### src/rtl/endstop_event_fifo_pkg.sv
// Shared types for the endstop event FIFO: capture FSM states and the
// stored event record. Build option: ENDSTOP_EVENT_TIMESTAMP_EN adds ts.
package endstop_event_fifo_pkg;

    typedef enum logic [1:0] {
        IDLE,
        CAPTURE,
        UNLOCK,
        WAIT_CLR
    } ev_state_e;

    // Position/bounce fields are held at this width in storage.
    localparam int EV_POS_W = 32;

    typedef struct packed {
        logic                level;
        logic [EV_POS_W-1:0] pos;
        logic [EV_POS_W-1:0] bounce;
        logic [7:0]          cycles;
`ifdef ENDSTOP_EVENT_TIMESTAMP_EN
        logic [31:0]         ts;
`endif
    } ev_entry_t;

    localparam int EV_ENTRY_W = $bits(ev_entry_t);

endpackage

### src/rtl/endstop_fifo_mem.sv
// Event storage: DEPTH x W array, one write port, one registered read port.
// Ports: clk, rst_n, we_i/waddr_i/wdata_i (write), raddr_i -> rdata_o.
module endstop_fifo_mem #(
    parameter int DEPTH = 4,
    parameter int W     = 8
) (
    input  logic                     clk,
    input  logic                     rst_n,
    input  logic                     we_i,
    input  logic [$clog2(DEPTH)-1:0] waddr_i,
    input  logic [W-1:0]             wdata_i,
    input  logic [$clog2(DEPTH)-1:0] raddr_i,
    output logic [W-1:0]             rdata_o
);

    logic [W-1:0] mem_q [DEPTH];
    logic [W-1:0] rdata_q;

    always_ff @(posedge clk) begin
        if (we_i) begin
            mem_q[waddr_i] <= wdata_i;
        end
    end

    // Bypass covers a write landing on the slot that becomes the head
    // in the same cycle (write into empty, or write+pop at count 1).
    always_ff @(posedge clk or negedge rst_n) begin
        if (!rst_n) begin
            rdata_q <= '0;
        end else if (we_i && (waddr_i == raddr_i)) begin
            rdata_q <= wdata_i;
        end else begin
            rdata_q <= mem_q[raddr_i];
        end
    end

    assign rdata_o = rdata_q;

endmodule

### src/rtl/endstop_event_fifo.sv
// Captures debouncer endstop events into a FIFO and re-arms the debouncer.
// Ports: clk, reset (async low), debouncer in (signal_changed, signal,
// pos_out, max_bounce, cycles), unlock out, flush/clear_overflow pulses,
// read side rd_ready/rd_valid/rd_*, status count/overflow/drop_count.
// Build option ENDSTOP_EVENT_TIMESTAMP_EN adds rd_timestamp.
module endstop_event_fifo
    import endstop_event_fifo_pkg::*;
#(
    parameter int DEPTH = 4,
    parameter int POS_W = 32
) (
    input  logic                     clk,
    input  logic                     reset,
    input  logic                     signal_changed,
    input  logic                     signal,
    input  logic [POS_W-1:0]         pos_out,
    input  logic [POS_W-1:0]         max_bounce,
    input  logic [7:0]               cycles,
    output logic                     unlock,
    input  logic                     flush,
    input  logic                     clear_overflow,
    input  logic                     rd_ready,
    output logic                     rd_valid,
    output logic [POS_W-1:0]         rd_pos,
    output logic [POS_W-1:0]         rd_bounce,
    output logic [7:0]               rd_cycles,
    output logic                     rd_level,
    output logic [$clog2(DEPTH):0]   count,
    output logic                     overflow,
    output logic [7:0]               drop_count
`ifdef ENDSTOP_EVENT_TIMESTAMP_EN
    ,
    output logic [31:0]              rd_timestamp
`endif
);

    localparam int PTR_W = $clog2(DEPTH);
    localparam int CNT_W = PTR_W + 1;
    localparam logic [CNT_W-1:0] FULL_CNT = CNT_W'(DEPTH);

    ev_state_e        state_q;
    logic             unlock_q;
    logic [PTR_W-1:0] wr_ptr_q, wr_ptr_d;
    logic [PTR_W-1:0] rd_ptr_q, rd_ptr_d;
    logic [CNT_W-1:0] cnt_q, cnt_d;
    logic             ovf_q, ovf_d;
    logic [7:0]       drop_q, drop_d;
    logic             cap, full, pop, wr_en, drop;
    ev_entry_t        wr_entry;
    ev_entry_t        rd_entry;

    // Capture FSM; unlock is registered so it coincides with UNLOCK.
    always_ff @(posedge clk or negedge reset) begin
        if (!reset) begin
            state_q  <= IDLE;
            unlock_q <= 1'b0;
        end else begin
            unlock_q <= 1'b0;
            unique case (state_q)
                IDLE: begin
                    if (signal_changed) state_q <= CAPTURE;
                end
                CAPTURE: begin
                    state_q  <= UNLOCK;
                    unlock_q <= 1'b1;
                end
                UNLOCK: begin
                    state_q <= WAIT_CLR;
                end
                WAIT_CLR: begin
                    if (!signal_changed) state_q <= IDLE;
                end
                default: begin
                    state_q <= IDLE;
                end
            endcase
        end
    end

`ifdef ENDSTOP_EVENT_TIMESTAMP_EN
    logic [31:0] ts_q;

    always_ff @(posedge clk or negedge reset) begin
        if (!reset) begin
            ts_q <= '0;
        end else begin
            ts_q <= ts_q + 32'd1;
        end
    end
`endif

    always_comb begin
        wr_entry        = '0;
        wr_entry.level  = signal;
        wr_entry.pos    = EV_POS_W'(pos_out);
        wr_entry.bounce = EV_POS_W'(max_bounce);
        wr_entry.cycles = cycles;
`ifdef ENDSTOP_EVENT_TIMESTAMP_EN
        wr_entry.ts     = ts_q;
`endif
    end

    // A pop in the capture cycle frees the slot, so a full FIFO
    // only drops when nothing is leaving. Flush discards everything.
    always_comb begin
        cap   = (state_q == CAPTURE);
        full  = (cnt_q == FULL_CNT);
        pop   = (cnt_q != '0) && rd_ready;
        wr_en = cap && (!full || pop) && !flush;
        drop  = cap && full && !pop && !flush;

        wr_ptr_d = wr_ptr_q;
        rd_ptr_d = rd_ptr_q;
        cnt_d    = cnt_q;
        if (flush) begin
            wr_ptr_d = '0;
            rd_ptr_d = '0;
            cnt_d    = '0;
        end else begin
            if (wr_en) wr_ptr_d = wr_ptr_q + PTR_W'(1);
            if (pop)   rd_ptr_d = rd_ptr_q + PTR_W'(1);
            if (wr_en && !pop) cnt_d = cnt_q + CNT_W'(1);
            if (!wr_en && pop) cnt_d = cnt_q - CNT_W'(1);
        end
    end

    // A drop in the same cycle as a clear restarts the tally at one.
    always_comb begin
        ovf_d  = ovf_q;
        drop_d = drop_q;
        if (drop) begin
            ovf_d = 1'b1;
            if (clear_overflow) begin
                drop_d = 8'd1;
            end else if (drop_q != 8'hFF) begin
                drop_d = drop_q + 8'd1;
            end
        end else if (clear_overflow) begin
            ovf_d  = 1'b0;
            drop_d = '0;
        end
    end

    always_ff @(posedge clk or negedge reset) begin
        if (!reset) begin
            wr_ptr_q <= '0;
            rd_ptr_q <= '0;
            cnt_q    <= '0;
            ovf_q    <= 1'b0;
            drop_q   <= '0;
        end else begin
            wr_ptr_q <= wr_ptr_d;
            rd_ptr_q <= rd_ptr_d;
            cnt_q    <= cnt_d;
            ovf_q    <= ovf_d;
            drop_q   <= drop_d;
        end
    end

    // Read address is the next head so the registered output tracks it.
    endstop_fifo_mem #(
        .DEPTH (DEPTH),
        .W     (EV_ENTRY_W)
    ) u_mem (
        .clk     (clk),
        .rst_n   (reset),
        .we_i    (wr_en),
        .waddr_i (wr_ptr_q),
        .wdata_i (wr_entry),
        .raddr_i (rd_ptr_d),
        .rdata_o (rd_entry)
    );

    assign unlock     = unlock_q;
    assign rd_valid   = (cnt_q != '0);
    assign rd_pos     = POS_W'(rd_entry.pos);
    assign rd_bounce  = POS_W'(rd_entry.bounce);
    assign rd_cycles  = rd_entry.cycles;
    assign rd_level   = rd_entry.level;
    assign count      = cnt_q;
    assign overflow   = ovf_q;
    assign drop_count = drop_q;
`ifdef ENDSTOP_EVENT_TIMESTAMP_EN
    assign rd_timestamp = rd_entry.ts;
`endif

endmodule

### config.mk
export PLATFORM = asap7
export DESIGN_NAME = endstop_event_fifo
export DESIGN_NICKNAME = d
export VERILOG_FILES = /design/src/rtl/endstop_event_fifo_pkg.sv /design/src/rtl/endstop_fifo_mem.sv /design/src/rtl/endstop_event_fifo.sv
export SDC_FILE = /design/constraint.sdc
export NUM_CORES = 1
export LEC_CHECK = 0
export ABC_CLOCK_PERIOD_IN_PS = 920
export BUFFER_PORTS_ARGS = -buffer_cell BUFx4_ASAP7_75t_R
export CELL_PAD_IN_SITES_DETAIL_PLACEMENT = 1
export CELL_PAD_IN_SITES_GLOBAL_PLACEMENT = 1
export CORE_ASPECT_RATIO = 1.5
export CORE_UTILIZATION = 45
export CORNER = TC
export CTS_CLUSTER_SIZE = 20
export DETAILED_ROUTE_END_ITERATION = 8
export PLACE_DENSITY = 0.89
export SLEW_MARGIN = 20
export SYNTH_ARGS = -nofsm -noshare
export SYNTH_HDL_FRONTEND = slang
export SYNTH_SLANG_ARGS = --single-unit
### constraint.sdc
# times in ps, capacitances in fF
create_clock -name clk -period 920 [get_ports clk]
set_clock_uncertainty 5 [all_clocks]
set_input_delay 92 -clock clk [delete_from_list [all_inputs] [get_ports clk]]
set_output_delay 92 -clock clk [all_outputs]
set_load 5 [all_outputs]
### asap7_excerpts/config.mk
# From asap7/config.mk (excerpt)
# A value set with ?= is a default, which the design's own settings replace.
export DONT_USE_CELLS          = *x1p*_ASAP7* *xp*_ASAP7*
export DONT_USE_CELLS          += SDF* ICG*
export IO_PLACER_H             ?= M4
export IO_PLACER_V             ?= M5
export PLACE_DENSITY ?= 0.60
export MIN_ROUTING_LAYER       ?= M2
export MIN_CLK_ROUTING_LAYER   ?= M4
export MAX_ROUTING_LAYER       ?= M7
### asap7_excerpts/tech.lef
# From asap7/lef/asap7_tech_1x_201209.lef (excerpt)
LAYER M1
  TYPE ROUTING ;
  DIRECTION VERTICAL ;
  PITCH 0.036 ;
  WIDTH 0.018 ;
END M1
LAYER M2
  TYPE ROUTING ;
  DIRECTION HORIZONTAL ;
  WIDTH 0.018 ;
  PITCH 0.045 0.036 ;
END M2
LAYER M3
  TYPE ROUTING ;
  DIRECTION VERTICAL ;
  PITCH 0.036 ;
  WIDTH 0.018 ;
END M3
LAYER M4
  TYPE ROUTING ;
  DIRECTION HORIZONTAL ;
  PITCH 0.048 ;
  WIDTH 0.024 ;
END M4
LAYER M5
  TYPE ROUTING ;
  DIRECTION VERTICAL ;
  PITCH 0.048 ;
  WIDTH 0.024 ;
END M5
LAYER M6
  TYPE ROUTING ;
  DIRECTION HORIZONTAL ;
  PITCH 0.064 ;
  WIDTH 0.032 ;
END M6
LAYER M7
  TYPE ROUTING ;
  DIRECTION VERTICAL ;
  PITCH 0.064 ;
  WIDTH 0.032 ;
  TYPE ROUTING ;
  DIRECTION VERTICAL ;
END M7
# From asap7/lef/asap7sc7p5t_28_R_1x_220121a.lef (excerpt)
SITE asap7sc7p5t
  CLASS CORE ;
  SIZE 0.054 BY 0.270 ;
END asap7sc7p5t
### asap7_excerpts/setRC.tcl
# From asap7/setRC.tcl (excerpt)
# Resistance in kohm and capacitance in fF, per um of wire. Final timing uses extracted values instead.
set_layer_rc -layer M2 -resistance 4.62311E-02 -capacitance 1.84542E-01
set_layer_rc -layer M3 -resistance 3.63251E-02 -capacitance 1.53955E-01
set_layer_rc -layer M4 -resistance 2.03083E-02 -capacitance 1.89434E-01
set_layer_rc -layer M5 -resistance 1.93005E-02 -capacitance 1.71593E-01
set_layer_rc -layer M6 -resistance 1.18619E-02 -capacitance 1.76146E-01
set_layer_rc -layer M7 -resistance 1.25311E-02 -capacitance 1.47030E-01
set_wire_rc -signal -resistance 3.23151E-02 -capacitance 1.73323E-01
set_wire_rc -clock -resistance 5.13971E-02 -capacitance 1.44549E-01
### asap7_excerpts/cells.lib
/* Excerpt of the cell library that the flow read, with its values unchanged. Cells: for some kinds
   of gate, the type with the most instances after synthesis of run 1. It also covers part of the
   worst setup path after synthesis of run 1. Some of that path's arcs have their delay table, with
   only the index points near the path's slews and loads. The other tables are samples, cut to their
   first index points. All files have the units and conditions of the first. Other cells, attributes
   and tables are omitted. */
/* asap7/lib/NLDM/asap7sc7p5t_AO_RVT_TT_nldm_211120.lib.gz */
library (asap7sc7p5t_AO_RVT_TT_nldm_211120) {
  delay_model : table_lookup;
  capacitive_load_unit (1,ff);
  leakage_power_unit : "1pW";
  time_unit : "1ps";
  voltage_unit : "1V";
  nom_temperature : 25;
  nom_voltage : 0.7;
  operating_conditions (PVT_0P7V_25C) {
    process : 1;
    temperature : 25;
    voltage : 0.7;
  }
  lu_table_template (delay_template_7x7_x1) {
    variable_1 : input_net_transition;
    variable_2 : total_output_net_capacitance;
  }
  cell (AO21x1_ASAP7_75t_R) {
    area : 0.08748;
    leakage_power () {
      value : 121.333;
    }
    pin (Y) {
      direction : output;
      function : "(A1 * A2) + (B)";
      max_capacitance : 46.08;
      timing () {
        related_pin : "A2";
        timing_sense : positive_unate;
        timing_type : combinational;
        cell_rise (delay_template_7x7_x1) {
          index_1 ("20, 40");
          index_2 ("0.72, 1.44");
          values ( \
            "21.2231, 24.5057", \
            "25.2341, 28.6033" \
          );
        }
      }
    }
    pin (A1) {
      direction : input;
      capacitance : 0.556025;
    }
    pin (A2) {
      direction : input;
      capacitance : 0.57002;
    }
    pin (B) {
      direction : input;
      capacitance : 0.570737;
    }
  }
}
/* asap7/lib/NLDM/asap7sc7p5t_INVBUF_RVT_TT_nldm_220122.lib.gz */
library (asap7sc7p5t_INVBUF_RVT_TT_nldm_211120) {
  lu_table_template (delay_template_7x7_x1) {
    variable_1 : input_net_transition;
    variable_2 : total_output_net_capacitance;
  }
  cell (BUFx2_ASAP7_75t_R) {
    area : 0.0729;
    pin (Y) {
      direction : output;
      function : "A";
      max_capacitance : 92.16;
      timing () {
        related_pin : "A";
        timing_sense : positive_unate;
        timing_type : combinational;
        cell_rise (delay_template_7x7_x1) {
          index_1 ("5, 10, 20");
          index_2 ("2.88, 5.76, 11.52");
          values ( \
            "20.4947, 26.5415, 38.1179", \
            "22.2233, 28.3809, 39.8884", \
            "25.515, 31.5351, 43.0399" \
          );
        }
      }
    }
    pin (A) {
      direction : input;
      capacitance : 0.534279;
    }
  }
  cell (BUFx3_ASAP7_75t_R) {
    area : 0.08748;
    pin (Y) {
      direction : output;
      function : "A";
      max_capacitance : 92.16;
      timing () {
        related_pin : "A";
        timing_sense : positive_unate;
        timing_type : combinational;
        cell_rise (delay_template_7x7_x1) {
          index_1 ("5, 10, 20, 40");
          index_2 ("1.44, 2.88, 5.76, 11.52");
          values ( \
            "15.3359, 17.743, 21.9643, 29.8402", \
            "17.108, 19.5031, 23.7218, 31.6066", \
            "20.3993, 22.7706, 26.961, 34.7612", \
            "25.6271, 28.069, 32.3295, 40.228" \
          );
        }
      }
    }
    pin (A) {
      direction : input;
      capacitance : 0.62959;
    }
  }
  cell (INVx3_ASAP7_75t_R) {
    area : 0.0729;
    pin (Y) {
      direction : output;
      function : "!A";
      max_capacitance : 92.16;
      timing () {
        related_pin : "A";
        timing_sense : negative_unate;
        timing_type : combinational;
        cell_rise (delay_template_7x7_x1) {
          index_1 ("5, 10, 20, 40");
          index_2 ("2.88, 5.76");
          values ( \
            "7.67368, 11.4875", \
            "9.49277, 13.3293", \
            "12.6132, 17.0909", \
            "17.0825, 23.2044" \
          );
        }
      }
    }
    pin (A) {
      direction : input;
      capacitance : 1.76686;
    }
  }
}
/* asap7/lib/NLDM/asap7sc7p5t_SEQ_RVT_TT_nldm_220123.lib */
library (asap7sc7p5t_SEQ_RVT_TT_nldm_220123) {
  power_lut_template (passive_power_template_7x1) {
    variable_1 : input_transition_time;
  }
  cell (DFFHQNx1_ASAP7_75t_R) {
    area : 0.2916;
    leakage_power () {
      value : 229.737;
    }
    pin (QN) {
      direction : output;
      function : "IQN";
      max_capacitance : 46.08;
    }
    pin (CLK) {
      direction : input;
      capacitance : 0.474736;
      internal_power () {
        when : "(!D * !QN)";
        fall_power (passive_power_template_7x1) {
          index_1 ("5, 10, 20");
          values ( \
            "0.573837, 0.570405, 0.564506" \
          );
        }
      }
    }
    pin (D) {
      direction : input;
      capacitance : 0.558822;
    }
    ff (IQN,IQNN) {
      clocked_on : "CLK";
      next_state : "!D";
    }
  }
}
/* asap7/lib/NLDM/asap7sc7p5t_SIMPLE_RVT_TT_nldm_211120.lib.gz */
library (asap7sc7p5t_SIMPLE_RVT_TT_nldm_211120) {
  lu_table_template (delay_template_7x7_x1) {
    variable_1 : input_net_transition;
    variable_2 : total_output_net_capacitance;
  }
  cell (AND2x2_ASAP7_75t_R) {
    area : 0.08748;
    pin (Y) {
      direction : output;
      function : "(A * B)";
      max_capacitance : 92.16;
      timing () {
        related_pin : "B";
        timing_sense : positive_unate;
        timing_type : combinational;
        cell_rise (delay_template_7x7_x1) {
          index_1 ("20, 40");
          index_2 ("1.44, 2.88, 5.76");
          values ( \
            "24.0901, 27.6689, 33.958", \
            "29.1856, 32.8519, 39.2134" \
          );
        }
      }
    }
    pin (A) {
      direction : input;
      capacitance : 0.483326;
    }
    pin (B) {
      direction : input;
      capacitance : 0.526322;
    }
  }
  cell (NOR2x1_ASAP7_75t_R) {
    area : 0.08748;
    leakage_power () {
      value : 82.0628;
    }
    pin (Y) {
      direction : output;
      function : "(!A * !B)";
      max_capacitance : 46.08;
    }
    pin (A) {
      direction : input;
      capacitance : 1.00136;
    }
    pin (B) {
      direction : input;
      capacitance : 1.01718;
    }
  }
}
======== Use of the excerpt's cells after synthesis of run 1 ========
cells by type
  library cell                   number  area (µm²)
  AO21x1                         294     25.719
  DFFHQNx1                       292     85.147
  NOR2x1                         292     25.544
  BUFx2                          77      5.613
  BUFx3                          52      4.549
  AND2x2                         5       0.437
  INVx3                          2       0.146
  types not in the excerpt (27)  718     97.234
  total                          1732    244.390

======== Worst setup path after synthesis of run 1, arc by arc ========
No wires, ideal clock.
launch
  kind .................................... input-to-reg
  input arrival ........................... 92.0 ps
arc by arc
  library cell  pins     edges         slew at the input (ps)  fanout  load capacitance (fF)  cell delay (ps)  output arrival (ps)
  BUFx4f        A to Y   fall to fall  0.0                     9       7.22                   20.2             112.2
  INVx3         A to Y   fall to rise  16.7                    6       4.33                   13.7             125.9
  AND3x1        B to Y   rise to rise  16.8                    1       0.53                   24.7             150.6
  BUFx2         A to Y   rise to rise  11.8                    8       5.27                   27.9             178.5
  AND3x1        B to Y   rise to rise  26.8                    4       2.61                   36.7             215.2
  AND2x2        B to Y   rise to rise  29.4                    1       0.63                   24.4             239.6
  BUFx3         A to Y   rise to rise  8.9                     9       5.48                   22.9             262.6
  BUFx3         A to Y   rise to rise  20.2                    10      7.85                   29.8             292.4
  BUFx3         A to Y   rise to rise  27.1                    10      5.70                   28.8             321.2
  AO21x1        A2 to Y  rise to rise  21.1                    1       0.56                   20.7             341.9
at the end point
  arrival time ............................ 341.9 ps
  data required time ...................... 895.2 ps
  path slack .............................. 553.3 ps

==> impl_summary.txt, run 1 <==
----------------------------------------------------
[STA]
  Hold slack final ... approximately 10 ps
  Final Setup Violations ... 0
  Final worst-path cycle share ... 68.17%
  Total count of hold-check failures in the final report ... 0
  Final-layout setup total negative slack ... 0 ps
  Fin crit period ... ~630 ps
  Slew at the pin with the worst max-slew slack ... 241.3 ps
  Max-slew violation count ... 0
  Slew Limit Headroom ... 24.60%
  Setup repair after global routing missed its margin ... false
  Peak Freq ... ~1600 MHz

[Routing]
  Routed Wire Length ... 5141 µm
  Post-DR vias/cell ... 7.378
  Average wire length per cell after detail routing ... 2.424 µm
  Post-route ant nets ... 0
  Starting DRT DRC Count ... ~400
  DR vias ... about 16,000
  DRC ... 0
  Sum of routed wire segments on M2 ... approximately 1900 µm
  Detail Route M4 WL ... 365 µm
  M3 layer wire length in the routed design ... 2672 µm
  First-pass detailed-route iteration total ... 3

[Critical path]
  Sort of element at the start of the critical path ... flip-flop
  Cell type of the slowest stage on the worst timing path ... INVx4
  Worst setup path category ... flip-flop to flip-flop
  Library cell appearing most often on the critical path ... INVx4
  Endpoint arrival time on the critical path ... ~700 ps
  Worst-case register-to-register setup slack ... between 200 and 300 ps
  Peak fanout along the critical path ... 74
  Worst Path Required ... 985 ps
  Cell chain of the critical path ... AND3x4 > INVx4 > AND4x1 > OR3x1 > BUFx6f > INVx4 > BUFx3 > AOI21x1 > AO221x1 > OA21x2
  Delay-heaviest family, CP ... buffers and inverters
  Worst Setup End Kind ... flip-flop
  Sum of buffers and inverters on the critical path ... 4
  Longest individual stage delay on the worst path ... 110 ps

[Placement]
  RD Place Congestion ... 0.5566
  HPWL Detailed ... just over 3000 µm
  Number of placed instances with taps included ... 2,079
  I/O Buffers ... 165

[Floorplan]
  Initial Utilization ... 45.48%
  Horiz. Die Dim ... 21.03 µm
  Total Die Area ... 642.2 µm²
  Number of primary I/O pins ... around 170
  Std-Cell Core Area ... 537.3 µm²
  Number of rows in the core area ... 105
  Die outline height ... 30.54 µm

[CTS]
  Latest clock arrival within the worst-skew pair ... 94 ps
  Inserted Clock Buffers ... 23
  Number of resized instances in the post-cts repair step ... 0
  CTS tree ... built
  H-tree depth ... 1
  Hold-fix buffers, CTS ... 0
  Post-CTS Setup Repair Bufs ... 0
  CTS root buf ... BUFx8
  Max clock buf depth ... 3
  Clock transition at path regs ... 15 ps
  Sinks on the clock net ... approximately 380

[Cells and area]
  Post-synthesis to final-layout area growth ... 11.48%
  Nets@finish ... 1,975
  Share of layout cells above drive strength 1 ... 17.22%
  Count of inserted antenna diode cells ... 0
  Post-Layout Cell Count ... ~2,100

[Run]
  Max-Cap Viols ... 0

[Logic synthesis]
  Distinct cell type count after synthesis ... 34
  Warnings, synthesis ... 1
  Area of the mapped netlist ... roughly 240 µm²
  Sequential cell area fraction in the yosys report ... between 40% and 50%
  Number of storage elements in the synthesis netlist ... 384
  Synthesized area per cell ... about 0.14 µm²
  Main flop type after synthesis ... DFFHQNx1
  Post-synthesis cell count ... 1,732
  Async set-or-reset flop fraction in the synthesized netlist ... 23.96%

[Global route]
  M3 routing resource usage after global routing ... 21.12%
  Global-route M2 utilization ... 21.12%
  Vias in the first global route ... 15,730
  Aggregate global routing overflow ... 0
  M4 Usage GRT ... under 10%
  Total Routing Usage GR ... under 10%
  Pin count of the biggest net entering global routing ... 145
  Routing layer with the top usage in global route ... M3
  Wire length of the first global-routing pass ... 8086 µm

[Status]
  Outcome ... complete, no violations

[Power]
  Overall Power ... between 0.0015 and 0.002 W
  Pwr/cell area ... 7298 nW/µm²
  Maximum vdd ir drop ... 2222 µV
  Leakage Power ... 219.9 nW

[Min path]
  Hold/Removal Path Class ... primary input to flip-flop

----------------------------------------------------
-- metal layers --
layer,share of wire [%],up-vias
M4,7.1,111
M5,3.7,0
M2,37,8865
M1,-,6031
M7,0,-
M6,0,0
M3,52,642
-- cells in the final DEF (no fill, tap or decap), drive strengths merged --
cell | netlist | layout
AND2 | 5 | 5
AND3 | 13 | 13
AND4 | 4 | 4
AND5 | 1 | 1
AO21 | 294 | 294
AO221 | 74 | 74
AO31 | 3 | 3
AOI21 | 148 | 148
AOI221 | 1 | 1
BUF | 138 | 223
CKINVDC | 0 | 1
DFFASRHQN | 92 | 92
DFFHQN | 292 | 292
INV | 98 | 100
MAJ | 1 | 1
NAND2 | 155 | 155
NOR2 | 292 | 292
NOR3 | 1 | 1
OA21 | 79 | 79
OA211 | 1 | 1
OA31 | 1 | 1
OAI21 | 8 | 8
OR2 | 3 | 3
OR3 | 16 | 16
OR4 | 7 | 7
OR5 | 1 | 1
TIEHI | 1 | 92
XNOR2 | 3 | 3
-- worst paths after layout --
check | start | endpoint | cells after the start
max in group asynchronous | reset | u_mem.rdata_o[7] | 2
min in group asynchronous | reset | overflow | 1
max | count[1] | u_mem.rdata_o[24] | 10
max reg2reg | count[1] | u_mem.rdata_o[24] | 10
min reg2reg | overflow | overflow | 1
min | clear_overflow | drop_count[7] | 2
-- state kept, by name (all words and copies together) (netlist names) --
signal	count
drop_count	8
count	3
wr_ptr_q	2
unlock	1
u_mem.mem_q	292
u_mem.rdata_o	73
state_q	2
rd_ptr_q	2
overflow	1
-- metrics by stage --
stage          util, %  setup WS (ps)  cell area (µm²)
2_1_floorplan        -          553.3            248.4
3_3_place_gp     48.78          280.8            262.1
3_5_place_dp     49.06          286.6            263.6
4_1_cts          50.65          291.6            272.2
5_1_grt          50.70          268.7            272.5
6_report         50.70          292.8            272.5
-- report_power, final --
group          internal [W]  switching, W
clock              0.000178      0.000172
sequential         0.000807      0.000134
combinational      0.000376      0.000321
-- Yosys cell counts, types with 8 or more instances --
library cell  count  area, µm²
OA21x2           79      8.063
OR3x1            15      1.312
BUFx2            77      5.613
DFFHQNx1        292      85.15
DFFASRHQNx1      92      34.88
AO21x1          294      25.72
AND3x1           12      1.050
NAND2x1         155      13.56
NOR2x1          292      25.54
AO221x1          74      10.79
BUFx3            52      4.549
INVx1            95      4.155
OAI21x1           8     0.9331
AOI21x1         148      17.26
-- area by class of cell --
class	count	area (µm²)
Inverter	98	4.476
Clock buffer	37	7.961
Tap cell	210	6.124
Tie cell	92	4.024
Sequential cell	384	120.0
Fill cell	3353	264.9
Multi-Input combinational cell	1111	108.6
Clock inverter	3	0.5686
Timing Repair Buffer	186	20.66
-- kinds of logic (layout without fill, tap and decap cells) --
family / Yosys count / in the layout / synth area share (%)
xor gates and xnor gates: 3 / 3 / 0.1969
DFF: 384 / 384 / 49.11
other: 1 / 92 / 0.01790
and+or+nand+nor: 498 / 498 / 18.00
buffers and inverters: 236 / 324 / 6.431
adders and majority gates: 1 / 1 / 0.05369
AOI/OAI and AO/OA: 609 / 609 / 26.19
Note: power is estimated with default switching activity, not from simulation.
==> run 2, diff against run 1 <==
--- a/config.mk
+++ b/config.mk
@@ -5,7 +5,8 @@
 export SDC_FILE = /design/constraint.sdc
 export NUM_CORES = 1
 export LEC_CHECK = 0
-export ABC_CLOCK_PERIOD_IN_PS = 920
+export ABC_AREA = 1
+export ABC_CLOCK_PERIOD_IN_PS = 641
 export BUFFER_PORTS_ARGS = -buffer_cell BUFx4_ASAP7_75t_R
 export CELL_PAD_IN_SITES_DETAIL_PLACEMENT = 1
 export CELL_PAD_IN_SITES_GLOBAL_PLACEMENT = 1
@@ -14,7 +15,7 @@
 export CORNER = TC
 export CTS_CLUSTER_SIZE = 20
 export DETAILED_ROUTE_END_ITERATION = 8
-export PLACE_DENSITY = 0.89
+export PLACE_DENSITY = 0.88
 export SLEW_MARGIN = 20
 export SYNTH_ARGS = -nofsm -noshare
 export SYNTH_HDL_FRONTEND = slang
==> constraint.sdc (replaced) <==
# times in ps, capacitances in fF
create_clock -name clk -period 641 [get_ports clk]
set_clock_uncertainty 5 [all_clocks]
set_input_delay 64.1 -clock clk [delete_from_list [all_inputs] [get_ports clk]]
set_output_delay 64.1 -clock clk [all_outputs]
set_load 5 [all_outputs]
==> impl_summary.txt, run 2 <==
----------------------------------------------------
[Status]
  Outcome ... complete, no violations

[Critical path]
  Sort of element at the start of the critical path ... flip-flop
  Worst setup path category ... flip-flop to flip-flop
  Worst Setup End Kind ... flip-flop
  Peak fanout along the critical path ... 50
  Worst Path Required ... 706 ps
  Endpoint arrival time on the critical path ... 553 ps

[STA]
  Final-layout setup total negative slack ... 0 ps
  Peak Freq ... about 2100 MHz
  Fin crit period ... 487.6 ps
  Total count of hold-check failures in the final report ... 0
  Slew Limit Headroom ... 0.9124%
  Setup repair after global routing missed its margin ... false
  Final worst-path cycle share ... 76.07%
  Max-slew violation count ... 0
  Final Setup Violations ... 0
  Slew at the pin with the worst max-slew slack ... between 300 and 400 ps

[Logic synthesis]
  Share of synthesized cell area in and, or, nand and nor gates ... 29.03%
  Sequential cell area fraction in the yosys report ... approximately 42%
  Most instantiated library cell after synthesis ... NAND2x1
  Share of the synthesized area in compound gates (AO/OA/AOI/OAI) ... between 20% and 30%
  Async set-or-reset flop fraction in the synthesized netlist ... a little under a quarter
  Post-synthesis cell count ... 2,050
  Fraction of the mapped netlist area in adder cells ... 0%
  Distinct cell type count after synthesis ... 25
  Number of storage elements in the synthesis netlist ... around 380
  Cell type contributing the most total cell area after synthesis ... DFFHQNx1
  Warnings, synthesis ... 1
  Xor-xnor portion of the synthesized cell area ... 0.2773%
  Dominant cells by area after synthesis ... DFFHQNx1 29%, NAND2x1 16%, DFFASRHQNx1 12%, OA21x2 10%, NOR3x1 8.1%
  Dominant combinational cell family by area after synthesis ... simple AND/OR/NAND/NOR gates
  Main flop type after synthesis ... DFFHQNx1
  Area share of the leading cell type in the synthesized netlist ... approximately 29%
  Area of the mapped netlist ... ~290 µm²
  Most frequent cells after synthesis ... 531 x NAND2x1, 294 x OA21x2, 292 x DFFHQNx1
  Synthesized area per cell ... 0.1410 µm²

[Min path]
  Hold/Removal Path Class ... primary input to async pin

[Floorplan]
  Initial Utilization ... a little under half
  Horiz. Die Dim ... 22.70 µm
  Std-Cell Core Area ... 634.9 µm²
  Total Die Area ... 750.0 µm²
  Die outline height ... approximately 33 µm
  Number of rows in the core area ... 114
  Number of primary I/O pins ... roughly 170

[CTS]
  Clock transition at path regs ... about 16 ps
  Inserted Clock Buffers ... 23
  Hold-fix buffers, CTS ... 75
  Max clock buf depth ... 3
  Latest clock arrival within the worst-skew pair ... 93 ps
  Number of resized instances in the post-cts repair step ... 0
  CTS root buf ... BUFx8
  Post-CTS Setup Repair Bufs ... 0
  Sinks on the clock net ... 384
  H-tree depth ... 1
  CTS tree ... built

[Routing]
  Post-DR vias/cell ... 7.425
  Routed Wire Length ... 6138 µm
  Starting DRT DRC Count ... around 350
  First-pass detailed-route iteration total ... 4
  DRC ... 0
  DR vias ... roughly 19,000
  Post-route ant nets ... 0
  Average wire length per cell after detail routing ... between 2 and 2.5 µm

[Cells and area]
  Share of layout cells above drive strength 1 ... between 20% and 30%
  Count of inserted antenna diode cells ... 0
  Most frequent cells in the layout ... 531 x NAND2x1, 294 x OA21x2, 292 x DFFHQNx1
  Post-synthesis to final-layout area growth ... 11.92%
  Most common cell after layout, fill and taps aside ... NAND2x1
  Register ranked first by flip-flop count ... u_mem.mem_q
  Nets@finish ... 2,350
  Flip-flop count of the largest register after layout ... roughly 290

[Power]
  Pwr/cell area ... between 10,000 and 15,000 nW/µm²
  Maximum vdd ir drop ... approximately 4400 µV
  Leakage Power ... roughly 260 nW
  Overall Power ... ~0.0036 W

[Placement]
  RD Place Congestion ... 0.5284
  I/O Buffers ... 165
  HPWL Detailed ... 3737 µm

[Global route]
  Wire length of the first global-routing pass ... 9694 µm
  Total Routing Usage GR ... under 10%
  Aggregate global routing overflow ... 0
  Pin count of the biggest net entering global routing ... 94
  Vias in the first global route ... roughly 19,000

[Run]
  Max-Cap Viols ... 0

----------------------------------------------------
==> run 2: changes by cell type after synthesis, moves of 38 or more <==
cell and delta:
NAND3x1 +73, NOR3x1 +145, AO21x1 -286, OA21x2 +215
AO221x1 -74, BUFx3 -38, NAND2x1 +376, OAI21x1 +154
BUFx2 +76, NOR2x1 -280
==> run 2: metrics by stage <==
| step | utilization [%] | hold WS, ps | instance area [µm²] | setup slack (ps) | std cells |
|---|---|---|---|---|---|
| 2_1_floorplan | - | 37.94 | 293.1 | 284.7 | 2141 |
| 3_3_place_gp | 48.43 | 51.19 | 307.5 | 202.9 | 2392 |
| 3_5_place_dp | 48.43 | 51.71 | 307.5 | 196.2 | 2392 |
| 4_1_cts | 50.66 | 0.1019 | 321.6 | 208.4 | 2508 |
| 5_1_grt | 50.97 | 2.442 | 323.6 | 142.6 | 2515 |
| 6_report | 50.97 | 6.248 | 323.6 | 153.4 | 2515 |
==> run 2: cells by family after synthesis <==
kind of cell	Yosys count
AO/OA/AOI/OAI	617
XOR/XNOR	5
buffers and inverters	267
flip-flops	384
other	1
AND/OR/NAND/NOR	776
==> run 2: path summary, 6_finish.rpt <==
path                                startpoint                end  slack (ps)  cells past startpoint
worst min register to register   drop_count[5]      drop_count[5]          51                      1
min in group clk                clear_overflow      drop_count[5]          13                      4
worst max-delay path                  count[2]  u_mem.rdata_o[69]         153                     11
worst min-delay path                     reset  u_mem.rdata_o[11]           6                      3
max in group asynchronous                reset  u_mem.rdata_o[37]         554                      3
worst max register to register        count[2]  u_mem.rdata_o[69]         153                     11
==> run 2: worst max-delay path: stages, from the launching register on <==
cell,delay (ps)
DFFASRHQNx1,84
INVx3,20
OAI21x1,35
OAI21x1,36
BUFx10,36
BUFx24,30
BUFx24,58
NOR3x1,27
OAI21x1,16
NAND2x1,20
NAND2x1,12
NAND2x1,16
==> run 2: report_power, final <==
group	switching, W	leakage, nW	internal, W	total, W
clock network	0.000247	12.6	0.000259	0.000506
registers	0.000205	80.4	0.00118	0.00139
logic	0.00100	170	0.000753	0.00175
==> run 2: area by class of cell <==
type / instances / area [µm²]
clock inverter: 2 / 0.5249
inverter: 99 / 4.418
sequential: 384 / 120.0
timing repair buffer: 273 / 27.66
tie: 92 / 4.024
multi-input combinational: 1398 / 152.2
fill: 3980 / 311.3
clock buffer: 39 / 8.136
tap: 228 / 6.648
==> run 2: routing by layer <==
metal  track usage, %  wire, µm  up-vias
M7                  0         0        -
M6                  0         0        0
M5              1.574       134        0
M4              1.581       441      114
M3              22.52      3260      756
M2              21.89      2302    10710
M1                  -         -     7096
==> run 3, diff against run 2 <==
--- a/config.mk
+++ b/config.mk
@@ -6,7 +6,7 @@
 export NUM_CORES = 1
 export LEC_CHECK = 0
 export ABC_AREA = 1
-export ABC_CLOCK_PERIOD_IN_PS = 641
+export ABC_CLOCK_PERIOD_IN_PS = 470
 export BUFFER_PORTS_ARGS = -buffer_cell BUFx4_ASAP7_75t_R
 export CELL_PAD_IN_SITES_DETAIL_PLACEMENT = 1
 export CELL_PAD_IN_SITES_GLOBAL_PLACEMENT = 1
==> constraint.sdc (replaced) <==
# times in ps, capacitances in fF
create_clock -name clk -period 470 [get_ports clk]
set_clock_uncertainty 5 [all_clocks]
set_input_delay 47 -clock clk [delete_from_list [all_inputs] [get_ports clk]]
set_output_delay 47 -clock clk [all_outputs]
set_load 5 [all_outputs]
==> impl_summary.txt, run 3 (synthesized netlist as in run 2, its figures left out) <==
----------------------------------------------------
[Status]
  Outcome ... finished, violations left
  Violations in the final reports ... max-slew violations, negative setup slack

[Critical path]
  Worst setup path category ... flip-flop to flip-flop
  Sort of element at the start of the critical path ... flip-flop
  Endpoint arrival time on the critical path ... just under 600 ps
  Worst-case register-to-register setup slack ... -32 ps
  Worst Setup End Kind ... flip-flop
  Launching point of the worst reg2reg path ... count[0]
  Source of the critical timing path ... count[0]
  Worst Path Required ... 548 ps
  Peak fanout along the critical path ... 146

[Cells and area]
  Count of inserted antenna diode cells ... 0
  Flip-flop count of the largest register after layout ... 292
  Utilization of the core after routing ... 51.95%
  Total of fill cells in the finished design ... 4,055
  Post-Layout Cell Count ... 2,602
  Post-synthesis to final-layout area growth ... 14.07%
  Nets@finish ... 2,438
  Register ranked first by flip-flop count ... u_mem.mem_q
  Most common cell after layout, fill and taps aside ... NAND2x1
  Most frequent cells in the layout ... 531 x NAND2x1, 294 x OA21x2, 292 x DFFHQNx1
  Share of layout cells above drive strength 1 ... 29.78%
  Final standard cell area without fillers ... 329.8 µm²

[STA]
  Worst path setup slack after routing ... -32.47 ps
  Final Setup Violations ... 17
  Peak Freq ... 1990 MHz
  Setup repair after global routing missed its margin ... false
  Slew at the pin with the worst max-slew slack ... between 300 and 400 ps
  Fin crit period ... 502.5 ps
  Total count of hold-check failures in the final report ... 0
  Max-slew violation count ... 39
  Final worst-path cycle share ... 106.9%
  Slew Limit Headroom ... -19.04%

[Routing]
  M3 layer wire length in the routed design ... between 3000 and 4000 µm
  Average wire length per cell after detail routing ... approximately 2.5 µm
  Detail Route M4 WL ... 420 µm
  Highest routed layer ... M5
  Post-route ant nets ... 0
  Routed Wire Length ... approximately 6500 µm
  DR vias ... 19,170
  Post-DR vias/cell ... ~7.4
  Starting DRT DRC Count ... 193
  DRC ... 0
  Sum of routed wire segments on M2 ... 2380 µm
  First-pass detailed-route iteration total ... 3

[Power]
  Pwr/cell area ... 15,110 nW/µm²
  Overall Power ... 0.004985 W
  Leakage Power ... 270.1 nW
  Maximum vdd ir drop ... 5709 µV

[Floorplan]
  Total Die Area ... 750.0 µm²
  Die outline height ... 33.05 µm
  Horiz. Die Dim ... 22.70 µm
  Number of rows in the core area ... 114
  Number of primary I/O pins ... 166
  Initial Utilization ... 45.54%
  Std-Cell Core Area ... 634.9 µm²

[CTS]
  Clock transition at path regs ... 16 ps
  CTS root buf ... BUFx8
  H-tree depth ... 1
  Sinks on the clock net ... 384
  Max clock buf depth ... 3
  Latest clock arrival within the worst-skew pair ... 96 ps
  Number of resized instances in the post-cts repair step ... 0
  Inserted Clock Buffers ... 23
  CTS tree ... built

[Placement]
  DP Area ... around 310 µm²
  RD Place Congestion ... 0.5334
  HPWL Detailed ... 3780 µm
  Place WS ... slightly above 60 ps
  Number of placed instances with taps included ... 2,396
  I/O Buffers ... about 170

[Min path]
  Hold/Removal Path Class ... primary input to flip-flop
  Hold wc startpoint ... cycles[0]

[Global route]
  Vias in the first global route ... 19,070
  Total Routing Usage GR ... 10.49%
  Aggregate global routing overflow ... 0
  Wire length of the first global-routing pass ... between 10,000 and 15,000 µm
  Pin count of the biggest net entering global routing ... 147

[Run]
  Max-Cap Viols ... 0

----------------------------------------------------
==> run 3: power by group <==
part           switching, W  internal [W]
logic               0.00137       0.00103
registers          0.000285       0.00161
clock network      0.000337      0.000352
==> run 3: layout make-up <==
cell class | instances | area, µm² | share of cell area [%]
tie | 92 | 4.024 | 1.220
tap | 228 | 6.648 | 2.016
inverter | 99 | 4.418 | 1.339
sequential | 384 | 120.0 | 36.39
multi-input combinational | 1398 | 152.2 | 46.14
timing repair buffer | 361 | 33.96 | 10.29
clock inverter | 1 | 0.4082 | 0.1238
clock buffer | 39 | 8.179 | 2.480
==> run 3: critical path: stages (launching register included) <==
cell	delay, ps
DFFASRHQNx1	77
AND2x2	38
AOI21x1	22
NOR2x1	40
BUFx24	54
NOR3x1	68
OAI21x1	26
NAND2x1	13
NAND2x1	16
NAND2x1	12
==> run 3: timing repair <==
item | 4_1_cts | 5_1_grt
hold buffers | 151 | 15
hold endpoints to repair | 438 | 37
setup buffers | 0 | 0
==> run 3: through the flow <==
stage                     setup TNS (ps)  hold slack, ps
final                             -336.1           3.911
after global routing                   0         -0.3965
after global placement                 0           51.26
after detailed placement               0           51.74
after floorplan                        0           20.84
after CTS                              0         0.07573
==> run 3: layer usage <==
layer,vias to the layer above,GRT usage [%]
M7,-,0
M6,0,0
M5,0,1.462
M4,114,1.544
M3,766,24.66
M2,11020,22.58
M1,7271,-
==> run 3: path summary, 6_finish.rpt <==
path                                          end  cells after the start
worst max-delay path            u_mem.rdata_o[67]                      9
worst min-delay path            u_mem.mem_q[1][0]                      3
max in group asynchronous       u_mem.rdata_o[34]                      4
worst max register to register  u_mem.rdata_o[67]                      9
worst min register to register      drop_count[5]                      1
min in group asynchronous       u_mem.rdata_o[66]                      3
